**config.mk**
```make
export PLATFORM = ihp-sg13g2
export DESIGN_NAME = ofdm_preamble_inserter
export DESIGN_NICKNAME = d
export VERILOG_FILES = /design/src/rtl/ofdm_tx_pkg.sv /design/src/rtl/ofdm_training_rom.sv /design/src/rtl/ofdm_preamble_inserter.sv
export SDC_FILE = /design/constraint.sdc
export NUM_CORES = 1
export LEC_CHECK = 0
export BUFFER_PORTS_ARGS = -buffer_cell sg13g2_buf_2
export CAP_MARGIN = 20
export CORE_MARGIN = 24
export CORE_UTILIZATION = 55
export CTS_BUF_LIST = sg13g2_buf_4
export CTS_CLUSTER_SIZE = 7
export DETAILED_ROUTE_END_ITERATION = 8
export GPL_TIMING_DRIVEN = 0
export PLACE_DENSITY = 0.77
export SLEW_MARGIN = 20
export SYNTH_ARGS = -nofsm -noshare
export SYNTH_HDL_FRONTEND = slang
export SYNTH_SLANG_ARGS = --single-unit
```
**constraint.sdc**
```tcl
create_clock -name Clk -period 2.3 [get_ports Clk]
set_input_delay 0.115 -clock Clk [delete_from_list [all_inputs] [get_ports Clk]]
set_output_delay 0.115 -clock Clk [all_outputs]
set_load 0.02 [all_outputs]
```
**src/rtl/ofdm_tx_pkg.sv**
```systemverilog
// Shared types, frame-layout constants and 802.11a training ROM tables (x64, rounded) for the TX frame assembler.
package ofdm_tx_pkg;

  typedef enum logic [2:0] {
    ST_IDLE,
    ST_STS,
    ST_LTS_GI,
    ST_LTS,
    ST_DATA,
    ST_DONE
  } tx_state_e;

  typedef enum logic {
    ROM_STS,
    ROM_LTS
  } rom_sel_e;

  localparam int STS_LEN      = 16;
  localparam int LTS_LEN      = 64;
  localparam int GI2_LEN      = 32;
  localparam int PREAMBLE_LEN = 320;
  localparam int ROM_W        = 8;

  localparam logic signed [ROM_W-1:0] STS_RE [STS_LEN] = '{
    3, -8, -1, 9, 6, 9, -1, -8, 3, 0, -5, -1, 0, -1, -5, 0};
  localparam logic signed [ROM_W-1:0] STS_IM [STS_LEN] = '{
    3, 0, -5, -1, 0, -1, -5, 0, 3, -8, -1, 9, 6, 9, -1, -8};

  localparam logic signed [ROM_W-1:0] LTS_RE [LTS_LEN] = '{
    10, 0, 3, 6, 1, 4, -7, -2, 6, 3, 0, -9, 2, 4, -1, 8,
    4, 2, -4, -8, 5, 4, -4, -4, -2, -8, -8, 5, 0, -6, 6, 1,
    -10, 1, 6, -6, 0, 5, -8, -8, -2, -4, -4, 4, 5, -8, -4, 2,
    4, 8, -1, 4, 2, -9, 0, 3, 6, -2, -7, 4, 1, 6, 3, 0};
  localparam logic signed [ROM_W-1:0] LTS_IM [LTS_LEN] = '{
    0, -8, -7, 5, 2, -6, -4, -7, -2, 0, -7, -3, -4, -1, 10, 0,
    -4, 6, 2, 4, 6, 1, 5, -1, -10, -1, -1, -5, 3, 7, 7, 6,
    0, -6, -7, -7, -3, 5, 1, 1, 10, 1, -5, -1, -6, -4, -2, -6,
    4, 0, -10, 1, 4, 3, 7, 0, 2, 7, 4, 6, -2, -5, 7, 8};

endpackage

```
**src/rtl/ofdm_training_rom.sv**
```systemverilog
// Combinational short/long training sequence lookup, sign-extended to the datapath width.
module ofdm_training_rom
  import ofdm_tx_pkg::*;
#(
  parameter int DW = 8
) (
  input  rom_sel_e             sel_i,
  input  logic [5:0]           addr_i,
  output logic signed [DW-1:0] re_o,
  output logic signed [DW-1:0] im_o
);

  always_comb begin
    if (sel_i == ROM_STS) begin
      re_o = DW'(STS_RE[addr_i[3:0]]);
      im_o = DW'(STS_IM[addr_i[3:0]]);
    end else begin
      re_o = DW'(LTS_RE[addr_i]);
      im_o = DW'(LTS_IM[addr_i]);
    end
  end

endmodule

```
**src/rtl/ofdm_preamble_inserter.sv**
```systemverilog
// TX frame assembler: gapless STS/GI2/LTS preamble from ROM, then NumSymbols handshaked data symbols.
// Build option TX_PREAMBLE_WINDOW_EN halves the first STS, first GI2 and first data sample.
module ofdm_preamble_inserter
  import ofdm_tx_pkg::*;
#(
  parameter int STS_REPS = 10,
  parameter int SYM_LEN  = 80,
  parameter int DW       = 8
) (
  input  logic                 Clk,
  input  logic                 Rst,
  input  logic                 TxStart,
  input  logic [7:0]           NumSymbols,
  input  logic                 DataInEnable,
  input  logic signed [DW-1:0] DataInRe,
  input  logic signed [DW-1:0] DataInIm,
  output logic                 DataInReady,
  output logic                 DataOutEnable,
  output logic signed [DW-1:0] DataOutRe,
  output logic signed [DW-1:0] DataOutIm,
  output logic [6:0]           Data_out_index,
  output logic [7:0]           DataSymbol,
  output logic                 FrameBusy,
  output logic                 FrameDone
);

  localparam int STS_TOTAL = STS_REPS * STS_LEN;
`ifdef TX_PREAMBLE_WINDOW_EN
  localparam bit WINDOW_EN = 1'b1;
`else
  localparam bit WINDOW_EN = 1'b0;
`endif

  tx_state_e             state_q, state_d;
  logic [7:0]            cnt_q, cnt_d;
  logic [7:0]            num_q, num_d;
  logic [7:0]            sym_q, sym_d;
  logic                  vld_q, vld_d;
  logic signed [DW-1:0]  re_q, re_d, im_q, im_d;
  logic [6:0]            idx_q, idx_d;
  logic                  xfer, win;
  rom_sel_e              rom_sel;
  logic [5:0]            rom_addr;
  logic signed [DW-1:0]  rom_re, rom_im;

  function automatic logic signed [DW-1:0] window_half(input logic signed [DW-1:0] x,
                                                        input logic en);
    return en ? (x >>> 1) : x;
  endfunction

  // Ready stays low once the last symbol has been taken so DATA can drain into DONE.
  assign DataInReady = (state_q == ST_DATA) && (sym_q != num_q);
  assign xfer        = DataInReady && DataInEnable;

  // state_q/cnt_q name the sample currently on the output; _d names the next one.
  always_comb begin
    state_d = state_q;
    cnt_d   = cnt_q;
    num_d   = num_q;
    sym_d   = sym_q;
    unique case (state_q)
      ST_IDLE: if (TxStart) begin
        state_d = ST_STS;
        cnt_d   = '0;
        num_d   = NumSymbols;
        sym_d   = '0;
      end
      ST_STS: if (cnt_q == 8'(STS_TOTAL - 1)) begin
        state_d = ST_LTS_GI;
        cnt_d   = '0;
      end else cnt_d = cnt_q + 8'd1;
      ST_LTS_GI: if (cnt_q == 8'(GI2_LEN - 1)) begin
        state_d = ST_LTS;
        cnt_d   = '0;
      end else cnt_d = cnt_q + 8'd1;
      ST_LTS: if (cnt_q == 8'(2 * LTS_LEN - 1)) begin
        state_d = (num_q == 8'd0) ? ST_DONE : ST_DATA;
        cnt_d   = '0;
      end else cnt_d = cnt_q + 8'd1;
      ST_DATA: if (xfer) begin
        if (cnt_q == 8'(SYM_LEN - 1)) begin
          cnt_d = '0;
          sym_d = sym_q + 8'd1;
        end else cnt_d = cnt_q + 8'd1;
      end else if (sym_q == num_q) begin
        state_d = ST_DONE;
      end
      ST_DONE: state_d = ST_IDLE;
      default: state_d = ST_IDLE;
    endcase
  end

  always_comb begin
    rom_sel  = ROM_STS;
    rom_addr = {2'b00, cnt_d[3:0]};
    if (state_d == ST_LTS_GI) begin
      rom_sel  = ROM_LTS;
      rom_addr = 6'(LTS_LEN - GI2_LEN) + cnt_d[5:0];
    end else if (state_d == ST_LTS) begin
      rom_sel  = ROM_LTS;
      rom_addr = cnt_d[5:0];
    end
  end

  ofdm_training_rom #(.DW(DW)) u_rom (
    .sel_i  (rom_sel),
    .addr_i (rom_addr),
    .re_o   (rom_re),
    .im_o   (rom_im)
  );

  always_comb begin
    vld_d = 1'b0;
    re_d  = re_q;
    im_d  = im_q;
    idx_d = idx_q;
    win   = 1'b0;
    if (state_d inside {ST_STS, ST_LTS_GI, ST_LTS}) begin
      vld_d = 1'b1;
      win   = WINDOW_EN && (state_d != ST_LTS) && (cnt_d == 8'd0);
      re_d  = window_half(rom_re, win);
      im_d  = window_half(rom_im, win);
      idx_d = {1'b0, rom_addr};
    end else if (xfer) begin
      vld_d = 1'b1;
      win   = WINDOW_EN && (sym_q == 8'd0) && (cnt_q == 8'd0);
      re_d  = window_half(DataInRe, win);
      im_d  = window_half(DataInIm, win);
      idx_d = cnt_q[6:0];
    end
  end

  // Output register stage
  always_ff @(posedge Clk) begin
    if (Rst) begin
      state_q <= ST_IDLE;
      cnt_q   <= '0;
      num_q   <= '0;
      sym_q   <= '0;
      vld_q   <= 1'b0;
      re_q    <= '0;
      im_q    <= '0;
      idx_q   <= '0;
    end else begin
      state_q <= state_d;
      cnt_q   <= cnt_d;
      num_q   <= num_d;
      sym_q   <= sym_d;
      vld_q   <= vld_d;
      re_q    <= re_d;
      im_q    <= im_d;
      idx_q   <= idx_d;
    end
  end

  assign DataOutEnable  = vld_q;
  assign DataOutRe      = re_q;
  assign DataOutIm      = im_q;
  assign Data_out_index = idx_q;
  assign DataSymbol     = sym_q;
  assign FrameBusy      = (state_q != ST_IDLE);
  assign FrameDone      = (state_q == ST_DONE);

endmodule
```
==> impl_metrics.csv, run 1 <==
group,metric,value,unit
place,dp_hpwl,18.5,mm
pwr,p_per_area,192,nW/µm²
synth,yosysMostFrequentCell,"nand2_1",
pwr,power_leakage,291,nW
critical_path,path_max_fanout,8,
timing,fmax,426,MHz
critical_path,worstSetupEndpointType,"register",
detailed_routing,dr.pass1.iters,5,
place,gp_congestion,0.570,
timing,finalWorstSetupSlack,-0.0467,ns
detailed_routing,drt-total-wl,26.1,mm
grt,overflow,0,
synth,ys.flop_type,"dfrbpq_1",
floorplan,taps,0,
timing,finalSetupTns,-0.0865,ns
synth,synth_seq_cells,51,
pwr,ir_drop,0.00449,V
timing,fin_crit_sh,102,%
synth,synth_warnings,1,
cts,clockBufferDepth,2,
floorplan,fp.coreArea,14200,µm²
worst_hold_path,hold_path_depth,3,
critical_path,worstSetupPathType,"register to register",
floorplan,dieArea,28600,µm²
finish,nFillCells,667,
finish,seqCellArea,2530,µm²
cts,clock-sinks,51,
timing,hold_ws,0.0564,ns
floorplan,start_util,57.0,%
timing,finalSetupViolCount,5,
run_status,violations,"negative setup slack",
cts,clock-root-buffer,"buf_4",
detailed_routing,num_vias,6062,
critical_path,cp_slowest_stage_delay,0.22,ns
synth,yosysTopAreaCell,"dfrbpq_1",
synth,synth_seq_area_share,30.9,%
timing,drv_fanout,0,
cts,cts_buffers,9,
grt,grt_max_degree,9,
synth,synth_common_cells,"nand2_1 (69), o21ai_1 (67), a21oi_1 (52)",
floorplan,chipWidth,169,µm
critical_path,slowest_stage,"nor4_2",
critical_path,cp_cell_sequence,"buf_8 > buf_4 > nand4_1 > buf_4 > nor4_2 > a221oi_1 > nor2_2 > and3_1 > buf_8 > buf_1 > nor2_2 > buf_8 > buf_8 > nand4_1 > nand3_1 > a22oi_1 > and4_1",
critical_path,startpoint_type,"register",
timing,slew_viol_final,0,
cts,htree_levels,3,
worst_hold_path,hold_class,"input port to register",
detailed_routing,wl_per_cell,30.1,µm
grt,grt_pass1_vias,5388,
critical_path,cp.required,2.41,ns
critical_path,reg2reg_depth,17,
pwr,fin_total_pwr,0.00203,W
synth,syn_area,8080,µm²
grt,grt_pass1_wl,37.4,mm
critical_path,crit_top_cell,"buf_8",
grt,gr-usage-all-layers,11.3,%
synth,synth.distinct_cells,35,
finish,drive_above_1_share,23.7,%
cts,cts_hold_buf,0,
timing,rsz0062_at_grt,"yes",
synth,synth_top_area_share,30.9,%
detailed_routing,drc_errors,0,
floorplan,die_h,169,µm
critical_path,cp_data_arrival_time,2.46,ns
detailed_routing,drtAntennaViolNets,0,
timing,hold_viol,0,
timing,layout_min_cycle_time,2.35,ns
synth,ys_top_cells_by_area,"dfrbpq_1 (31%), o21ai_1 (7.5%), nand2_1 (6.2%)",
timing,skew,0.0153,ns
cts,clk_pin_slew,0.06,ns
grt,antenna_found_initial,0,
cts,cts_tree,"done",
finish,syn_to_final_growth,31.2,%
synth,avgSynthCellArea,12.9,µm²
synth,synth_cells,626,
detailed_routing,viasPerCell,7.00,
run_status,status,"complete, but fails checks",
cts,clk_latency,0.24,ns
detailed_routing,drt_iter0_markers,670,
place,portBuffers,61,
run,drv_cap,0,
timing,tightest_slew,0.335,ns
finish,multi_input_area,4870,µm²
floorplan,rows,31,
finish,nets,891,
floorplan,io_pins,63,
timing,slew_headroom,86.7,%
finish,antennaDiodeCount,0,
-- kinds of logic (layout without fill, tap and decap cells) --
logic type	count (synthesis)	in the layout	synth area share, %
other	1	51	0.0899
and+or+nand+nor	270	270	30.1
AOI/OAI and AO/OA	177	177	22.9
buffers and inverters	99	289	10.6
xor gates and xnor gates	20	20	3.59
muxes	8	8	1.80
DFF	51	51	30.9
-- cells in the final DEF, fill, tap and decap left out, types with 4 or more instances in the layout --
cell        n
or4_1       4
or2_1       9
tiehi      51
nand2_2     9
buf_4      26
nor3_1     24
a22oi_1    15
mux2_1      8
inv_1      32
nand4_1    11
nor2b_1     6
nand2_1    64
nand2b_1    9
a221oi_1   32
buf_2      99
a21o_1      9
nor2_2     11
dfrbpq_2   15
a21oi_2     5
nor4_1      4
and2_1      7
and3_1      5
nand3b_1    4
xor2_1     13
nor2_1     40
xnor2_1     7
dfrbpq_1   36
nor4_2     10
buf_1     109
o21ai_1    67
buf_8      21
a21oi_1    48
nand3_1    42
-- worst max-delay path, delay by kind of cell, from the launching register on --
family | cells | cell delay [ns]
buffers and inverters | 7 | 0.62
and+or+nand+nor | 8 | 1.08
DFF | 1 | 0.20
AOI/OAI and AO/OA | 2 | 0.31
-- final timing paths --
check	start	end	slack [ns]
setup / recovery	cnt_q[2]	DataOutIm[2]	-0.05
hold / removal	NumSymbols[1]	num_q[1]	0.06
setup reg to reg	cnt_q[2]	DataOutIm[2]	-0.05
hold reg to reg	DataOutRe[4]	DataOutRe[4]	0.31
-- final cells by class --
| class | count | share of cell area, % |
|---|---|---|
| Inverter | 27 | 1.39 |
| Multi-Input combinational cell | 475 | 46.0 |
| Buffer | 63 | 6.59 |
| Timing Repair Buffer | 185 | 17.2 |
| Sequential cell | 51 | 23.8 |
| Clock buffer | 9 | 1.23 |
| Clock inverter | 5 | 0.257 |
| Tie cell | 51 | 3.49 |
-- power by group --
group          switching (W)  internal, W
registers          0.0000150      0.00124
logic               0.000244     0.000163
clock network       0.000216     0.000152
-- timing repair --
action                                  in CTS  in global routing
pin swaps                                   16                 43
setup buffers                               24                 50
endpoints found under the setup margin      24                 29
endpoints found under the hold margin        0                  0
resized for setup                           51                 88
cloned                                       0                  0
-- per-stage QoR --
step	std cells	utilization (%)	setup WS (ns)	cell area, µm²
2_1_floorplan	676	-	0.302	8440
3_3_place_gp	737	63.5	-0.185	8990
3_5_place_dp	788	66.1	-0.609	9360
4_1_cts	822	69.2	0.00116	9810
5_1_grt	866	74.7	-0.151	10600
6_report	866	74.7	-0.0467	10600
-- registers in the layout, summed over array words and instances (netlist names) --
signal	cells
Data_out_index	7
DataSymbol	8
DataOutIm	8
DataOutEnable	1
DataOutRe	8
num_q	8
state_q	3
cnt_q	8
-- per-layer routing --
metal / up-vias / GRT usage, % / wire, µm
Metal1: 2683 / - / -
Metal2: 2687 / 27.0 / 11000
Metal3: 601 / 17.6 / 11000
Metal4: 91 / 1.55 / 3560
Metal5: - / 0.247 / 473
Power figures use the tool's default switching activity.
==> run 2: changes to the inputs <==
- HOLD_SLACK_MARGIN: unset -> 0.1
- MAX_ROUTING_LAYER: unset -> Metal4
==> run 2 against run 1 <==
  * The run still ends with negative setup slack unresolved
  * Core utilization rose by 2.0 points
  * Hold slack improved by 0.075 ns
  * Clock skew fell by 0.00071 ns
  * Highest routed layer is now Metal4
  * First-iteration DRC count rose by 21%
  * Critical path depth did not move
==> impl_metrics.csv, run 2 (synthesized netlist as in run 1, its figures left out) <==
group,metric,value,unit
finish,layout_common_cells,"buf_1 (118), buf_2 (94), o21ai_1 (67)",
finish,nFillCells,637,
finish,nets,910,
cts,clk_latency,0.24,ns
pwr,power_switching,0.000475,W
timing,slew_headroom,85.8,%
critical_path,worstSetupPathType,"register to register",
grt,grt_pass1_vias,5461,
floorplan,fp.coreArea,14200,µm²
floorplan,start_util,57.0,%
floorplan,chipWidth,169,µm
critical_path,worstSetupStartpoint,"cnt_q[2]",
timing,finalSetupViolCount,10,
timing,fmax,408,MHz
critical_path,rr_startpoint,"cnt_q[2]",
finish,syn_to_final_growth,34.7,%
floorplan,dieArea,28600,µm²
cts,cts_buffers,9,
timing,tightest_slew,0.357,ns
finish,multi_input_area,4850,µm²
timing,hold_viol,0,
place,gp_congestion,0.712,
finish,seqCellArea,2530,µm²
floorplan,taps,0,
timing,finalWorstSetupSlack,-0.148,ns
detailed_routing,drc_errors,0,
cts,htree_levels,3,
place,dpl.cell_count,788,
timing,fin_crit_sh,106,%
pwr,intPower,0.00157,W
detailed_routing,drt_iter0_markers,812,
timing,drv_fanout,0,
detailed_routing,dr.pass1.iters,5,
floorplan,io_pins,63,
pwr,clockPowerShare,17.8,%
timing,rsz0062_at_grt,"yes",
floorplan,rows,31,
place,dp_hpwl,18.5,mm
grt,grt_max_degree,9,
cts,clock-root-buffer,"buf_4",
finish,design_area,10900,µm²
pwr,p_seq_share,61.4,%
timing,skew,0.0146,ns
detailed_routing,num_vias,6233,
critical_path,cp_data_arrival_time,2.56,ns
place,place_ws,-0.609,ns
finish,final_common_cell,"buf_1",
run,drv_cap,0,
timing,finalSetupTns,-0.477,ns
grt,antenna_found_initial,0,
detailed_routing,wl_per_cell,30.4,µm
cts,clk_pin_slew,0.06,ns
pwr,p_per_area,188,nW/µm²
pwr,combPwrFrac,20.8,%
cts,clock-sinks,51,
critical_path,path_max_fanout,8,
finish,antennaDiodeCount,0,
cts,cts_tree,"done",
cts,clockBufferDepth,2,
timing,layout_min_cycle_time,2.45,ns
run_status,violations,"negative setup slack",
run_status,status,"complete, but fails checks",
critical_path,cp.required,2.41,ns
worst_hold_path,hold_start,"DataInIm[4]",
detailed_routing,drt-total-wl,26.9,mm
grt,grt_pass1_wl,37.8,mm
detailed_routing,wl_metal4,4.16,mm
pwr,power_leakage,282,nW
timing,slew_viol_final,0,
floorplan,die_h,169,µm
grt,gr-usage-all-layers,15.8,%
place,place_area,9360,µm²
place,portBuffers,61,
detailed_routing,wl_metal3,11.7,mm
critical_path,worstSetupEndpointType,"register",
worst_hold_path,hold_class,"input port to register",
detailed_routing,drtAntennaViolNets,0,
detailed_routing,viasPerCell,7.04,
grt,overflow,0,
pwr,swShare,23.2,%
critical_path,startpoint_type,"register",
finish,instances_no_fill,885,
pwr,ir_drop,0.00460,V
finish,drive_above_1_share,22.6,%
detailed_routing,metal2_length,11.1,mm
==> run 2: changes by cell type in the layout (fill, tap and decap cells not counted), moves of 2 or more <==
cell,before,now
buf_1,109,118
buf_2,99,94
buf_8,21,23
a21oi_2,5,3
a21oi_1,48,50
dlygate4sd3_1,0,12
==> run 2: through the flow <==
stage                     power (W)  util, %  hold WS [ns]
final                       0.00205     76.8         0.131
after global routing        0.00212     76.8         0.115
after CTS                   0.00199     70.6         0.120
after detailed placement    0.00160     66.1         0.290
after global placement      0.00158     63.5         0.288
after floorplan             0.00148        -         0.221
==> run 2: area by class of cell <==
cell class / instances / share of cell area [%]
clock buffer: 9 / 1.20
sequential: 51 / 23.2
buffer: 64 / 6.82
inverter: 27 / 1.35
multi-input combinational: 475 / 44.6
tie: 51 / 3.40
timing repair buffer: 203 / 19.2
clock inverter: 5 / 0.250
==> run 2: power groups by stage <==
stage	clock (W)	sequential, W	combinational [W]
2_1_floorplan	0	0.00129	0.000190
6_report	0.000365	0.00126	0.000425
5_1_grt	0.000409	0.00126	0.000456
3_5_place_dp	0	0.00127	0.000326
3_3_place_gp	0	0.00127	0.000305
4_1_cts	0.000374	0.00126	0.000364
==> run 2: timing repair <==
item,CTS,global route
endpoints found under the hold margin,12,0
hold buffers,12,0
setup buffers,24,56
endpoints found under the setup margin,24,29
cloned,0,0
pin swaps,16,44
resized for setup,51,88
==> run 2: path summary, 6_finish.rpt <==
kind                                      to  slack [ns]  depth (start not counted)
worst min-delay path            DataOutIm[4]        0.13                          3
worst max register to register  DataOutIm[2]       -0.15                         17
worst max-delay path            DataOutIm[2]       -0.15                         17
worst min register to register  DataOutRe[4]        0.30                          2
==> run 2: routing by layer <==
| metal | vias to the layer above | part of all wire [%] | global-route usage (%) |
|---|---|---|---|
| Metal1 | 2728 | - | - |
| Metal2 | 2800 | 41 | 27.2 |
| Metal3 | 705 | 43 | 18.0 |
| Metal4 | 0 | 15 | 1.59 |
| Metal5 | - | 0 | - |
==> run 2: worst max-delay path: stages, from the launching register on <==
cell	delay, ns
dfrbpq_2	0.20
buf_8	0.07
buf_4	0.11
nand4_1	0.11
buf_4	0.11
nor4_2	0.21
a221oi_1	0.17
nor2_2	0.15
and3_1	0.16
buf_8	0.09
buf_1	0.09
nor2_2	0.09
buf_8	0.09
buf_8	0.09
nand4_1	0.05
nand3_1	0.13
a22oi_1	0.20
and4_1	0.20
==> run 3: changes to the inputs <==
- ABC_AREA: unset -> 1
- CTS_BUF_LIST: sg13g2_buf_4 -> unset
- PLACE_DENSITY: 0.77 -> 0.78
==> run 3 against run 2 <==
  * The run now ends clean
  * Via count decreased by 25%
  * Design area decreased by 17%
  * Sequential share of layout area increased by 4.7 points
  * Cell count decreased by 13%
  * Sequential cell count unchanged
  * Clock power decreased by 2%
  * Core utilization decreased by 3.9 points
  * First-iteration DRC count decreased by 50%
==> impl_metrics.csv, run 3 <==
group,metric,value,unit
run_status,status,"finished clean",
floorplan,start_util,56.9,%
critical_path,cp_data_arrival_time,2.34,ns
cts,cts_tree,"done",
synth,synth_common_cells,"nand2_1 (100), a21oi_1 (65), o21ai_1 (62)",
detailed_routing,num_vias,4703,
grt,grt_pass1_wl,28.7,mm
detailed_routing,drc_errors,0,
critical_path,rr_startpoint,"DataSymbol[0]",
finish,drive_above_1_share,24.5,%
critical_path,worstSetupPathType,"register to register",
critical_path,cp_slowest_stage_delay,0.21,ns
floorplan,rows,29,
synth,synth_seq_area_share,35.4,%
pwr,fin_total_pwr,0.00206,W
timing,layout_min_cycle_time,2.22,ns
synth,synth_top_area_share,35.4,%
synth,ys_top_cells_by_area,"dfrbpq_1 (35%), nand2_1 (10%), a21oi_1 (8.3%)",
worst_hold_path,hold_start,"DataInRe[4]",
synth,yosysTopAreaCell,"dfrbpq_1",
cts,cts_buffers,9,
place,portBuffers,61,
detailed_routing,drt-total-wl,19.2,mm
critical_path,cp_cell_sequence,"xnor2_1 > nand2_2 > nor2_2 > nand2_2 > nand3_1 > buf_8 > buf_8 > buf_4 > nand3_1 > nand2_2 > buf_1 > nand2_1 > nand3_1 > buf_1 > nand2_1 > nand2_1 > nand2_1 > nand2_1 > nand2_1 > nand2_1 > nand2_1 > nand2_1 > a21oi_1",
critical_path,worstSetupStartpoint,"DataSymbol[0]",
timing,finalSetupViolCount,0,
floorplan,die_h,161,µm
detailed_routing,drtAntennaViolNets,0,
detailed_routing,drt_iter0_markers,404,
detailed_routing,dr.pass1.iters,5,
floorplan,taps,0,
timing,slew_headroom,89.0,%
timing,hold_ws,0.167,ns
timing,fmax,450,MHz
synth,synth.distinct_cells,35,
detailed_routing,viasPerCell,6.13,
floorplan,dieArea,26000,µm²
floorplan,fp.coreArea,12400,µm²
cts,htree_levels,3,
timing,fin_crit_sh,96.5,%
finish,syn_to_final_growth,28.1,%
place,gp_congestion,0.671,
pwr,power_leakage,263,nW
finish,final_common_cell,"nand2_1",
grt,grt_max_degree,9,
timing,slew_viol_final,0,
cts,clockBufferDepth,2,
synth,syn_area,7070,µm²
cts,clk_latency,0.24,ns
critical_path,worstSetupEndpointType,"register",
critical_path,startpoint_type,"register",
synth,synth_cells,566,
floorplan,chipWidth,161,µm
synth,avgSynthCellArea,12.5,µm²
run,drv_cap,0,
synth,synth_seq_cells,51,
cts,clk_pin_slew,0.05,ns
critical_path,path_max_fanout,8,
finish,nets,792,
pwr,p_per_area,228,nW/µm²
place,dp_hpwl,14.7,mm
grt,overflow,0,
grt,gr-usage-all-layers,13.3,%
timing,skew,0.00794,ns
synth,yosysMostFrequentCell,"nand2_1",
detailed_routing,wl_per_cell,25.0,µm
finish,layout_common_cells,"nand2_1 (93), buf_2 (68), a21oi_1 (64)",
critical_path,crit_top_cell,"nand2_1",
critical_path,cp.required,2.42,ns
synth,ys.flop_type,"dfrbpq_1",
critical_path,slowest_stage,"dfrbpq_2",
critical_path,critPathTopFamily,"simple AND/OR/NAND/NOR gates",
pwr,ir_drop,0.00472,V
timing,hold_viol,0,
timing,tightest_slew,0.275,ns
cts,clock-sinks,51,
critical_path,cp_num_buf_inv,5,
cts,clock-root-buffer,"buf_4",
grt,grt_pass1_vias,4405,
grt,antenna_found_initial,0,
floorplan,io_pins,63,
finish,antennaDiodeCount,0,
timing,drv_fanout,0,
worst_hold_path,hold_class,"input port to register",
synth,synth_warnings,1,
## run 3: cell types whose count changed after synthesis, sizes merged, moves of 16 or more
cell,change
nor3,-18
buf,-42
nor2,+22
nand2,+48
inv,+30
nand3,-16
a221oi,-28
## run 3: area by class of cell
| class | count | area, µm² |
|---|---|---|
| Buffer | 30 | 386 |
| Fill cell | 623 | 3370 |
| Multi-Input combinational cell | 427 | 3900 |
| Clock inverter | 5 | 27.2 |
| Inverter | 57 | 345 |
| Sequential cell | 51 | 2530 |
| Clock buffer | 9 | 131 |
| Tie cell | 51 | 370 |
| Timing Repair Buffer | 137 | 1370 |
## run 3: report_power, final
part | switching [W] | internal (W)
combinational | 0.000252 | 0.000168
clock | 0.000205 | 0.000151
sequential | 0.0000231 | 0.00126
total | 0.000480 | 0.00158
## run 3: metrics by stage
stage               instance area [µm²]  worst slack (ns)  utilization (%)  TNS (ns)  cells
finish                             9050            0.0795             72.9         0    767
global route                       9050           -0.0397             72.9    -0.281    767
CTS                                8640           0.00596             69.6         0    735
detailed placement                 8190            -0.395             65.9     -6.89    705
global placement                   7980             0.246             64.3         0    677
floorplan                          7430             0.537                -         0    616
## run 3: worst paths after layout
| path | to | slack (ns) | cells after the start |
|---|---|---|---|
| max | DataOutRe[2] | 0.08 | 23 |
| max reg2reg | DataOutRe[2] | 0.08 | 23 |
| min reg2reg | DataSymbol[0] | 0.31 | 1 |
| min | DataOutRe[4] | 0.17 | 4 |
## run 3: logic make-up (layout without fill, tap and decap cells)
| logic type | Yosys count | in the layout | synth area share [%] |
|---|---|---|---|
| DFF | 51 | 51 | 35.4 |
| buffers and inverters | 87 | 238 | 10.1 |
| AOI/OAI and AO/OA | 145 | 145 | 19.5 |
| xor gates and xnor gates | 13 | 13 | 2.67 |
| and+or+nand+nor | 269 | 269 | 32.4 |
| other | 1 | 51 | 0.103 |
## run 3: routing by layer
| layer | GRT usage, % | vias up | wire (µm) |
|---|---|---|---|
| Metal1 | - | 2249 | - |
| Metal2 | 24.0 | 2129 | 9250 |
| Metal3 | 14.8 | 325 | 8180 |
| Metal4 | 0.695 | 0 | 1740 |
| Metal5 | - | - | 0 |
## run 3: what timing repair did
item / CTS / global route
pin swaps: 5 / 25
gates resized for setup: 24 / 43
hold buffers: 13 / 1
endpoints found under the setup margin: 22 / 22
endpoints found under the hold margin: 13 / 1
setup buffers: 3 / 31
## run 3: worst register-to-register path, stage delays in order, from the launching register on
cell and delay (ns):
dfrbpq_2 0.21, xnor2_1 0.14, nand2_2 0.10, nor2_2 0.09
nand2_2 0.06, nand3_1 0.08, buf_8 0.10, buf_8 0.08
buf_4 0.12, nand3_1 0.10, nand2_2 0.06, buf_1 0.11
nand2_1 0.15, nand3_1 0.13, buf_1 0.11, nand2_1 0.07
nand2_1 0.05, nand2_1 0.05, nand2_1 0.04, nand2_1 0.05
nand2_1 0.05, nand2_1 0.05, nand2_1 0.06, a21oi_1 0.06
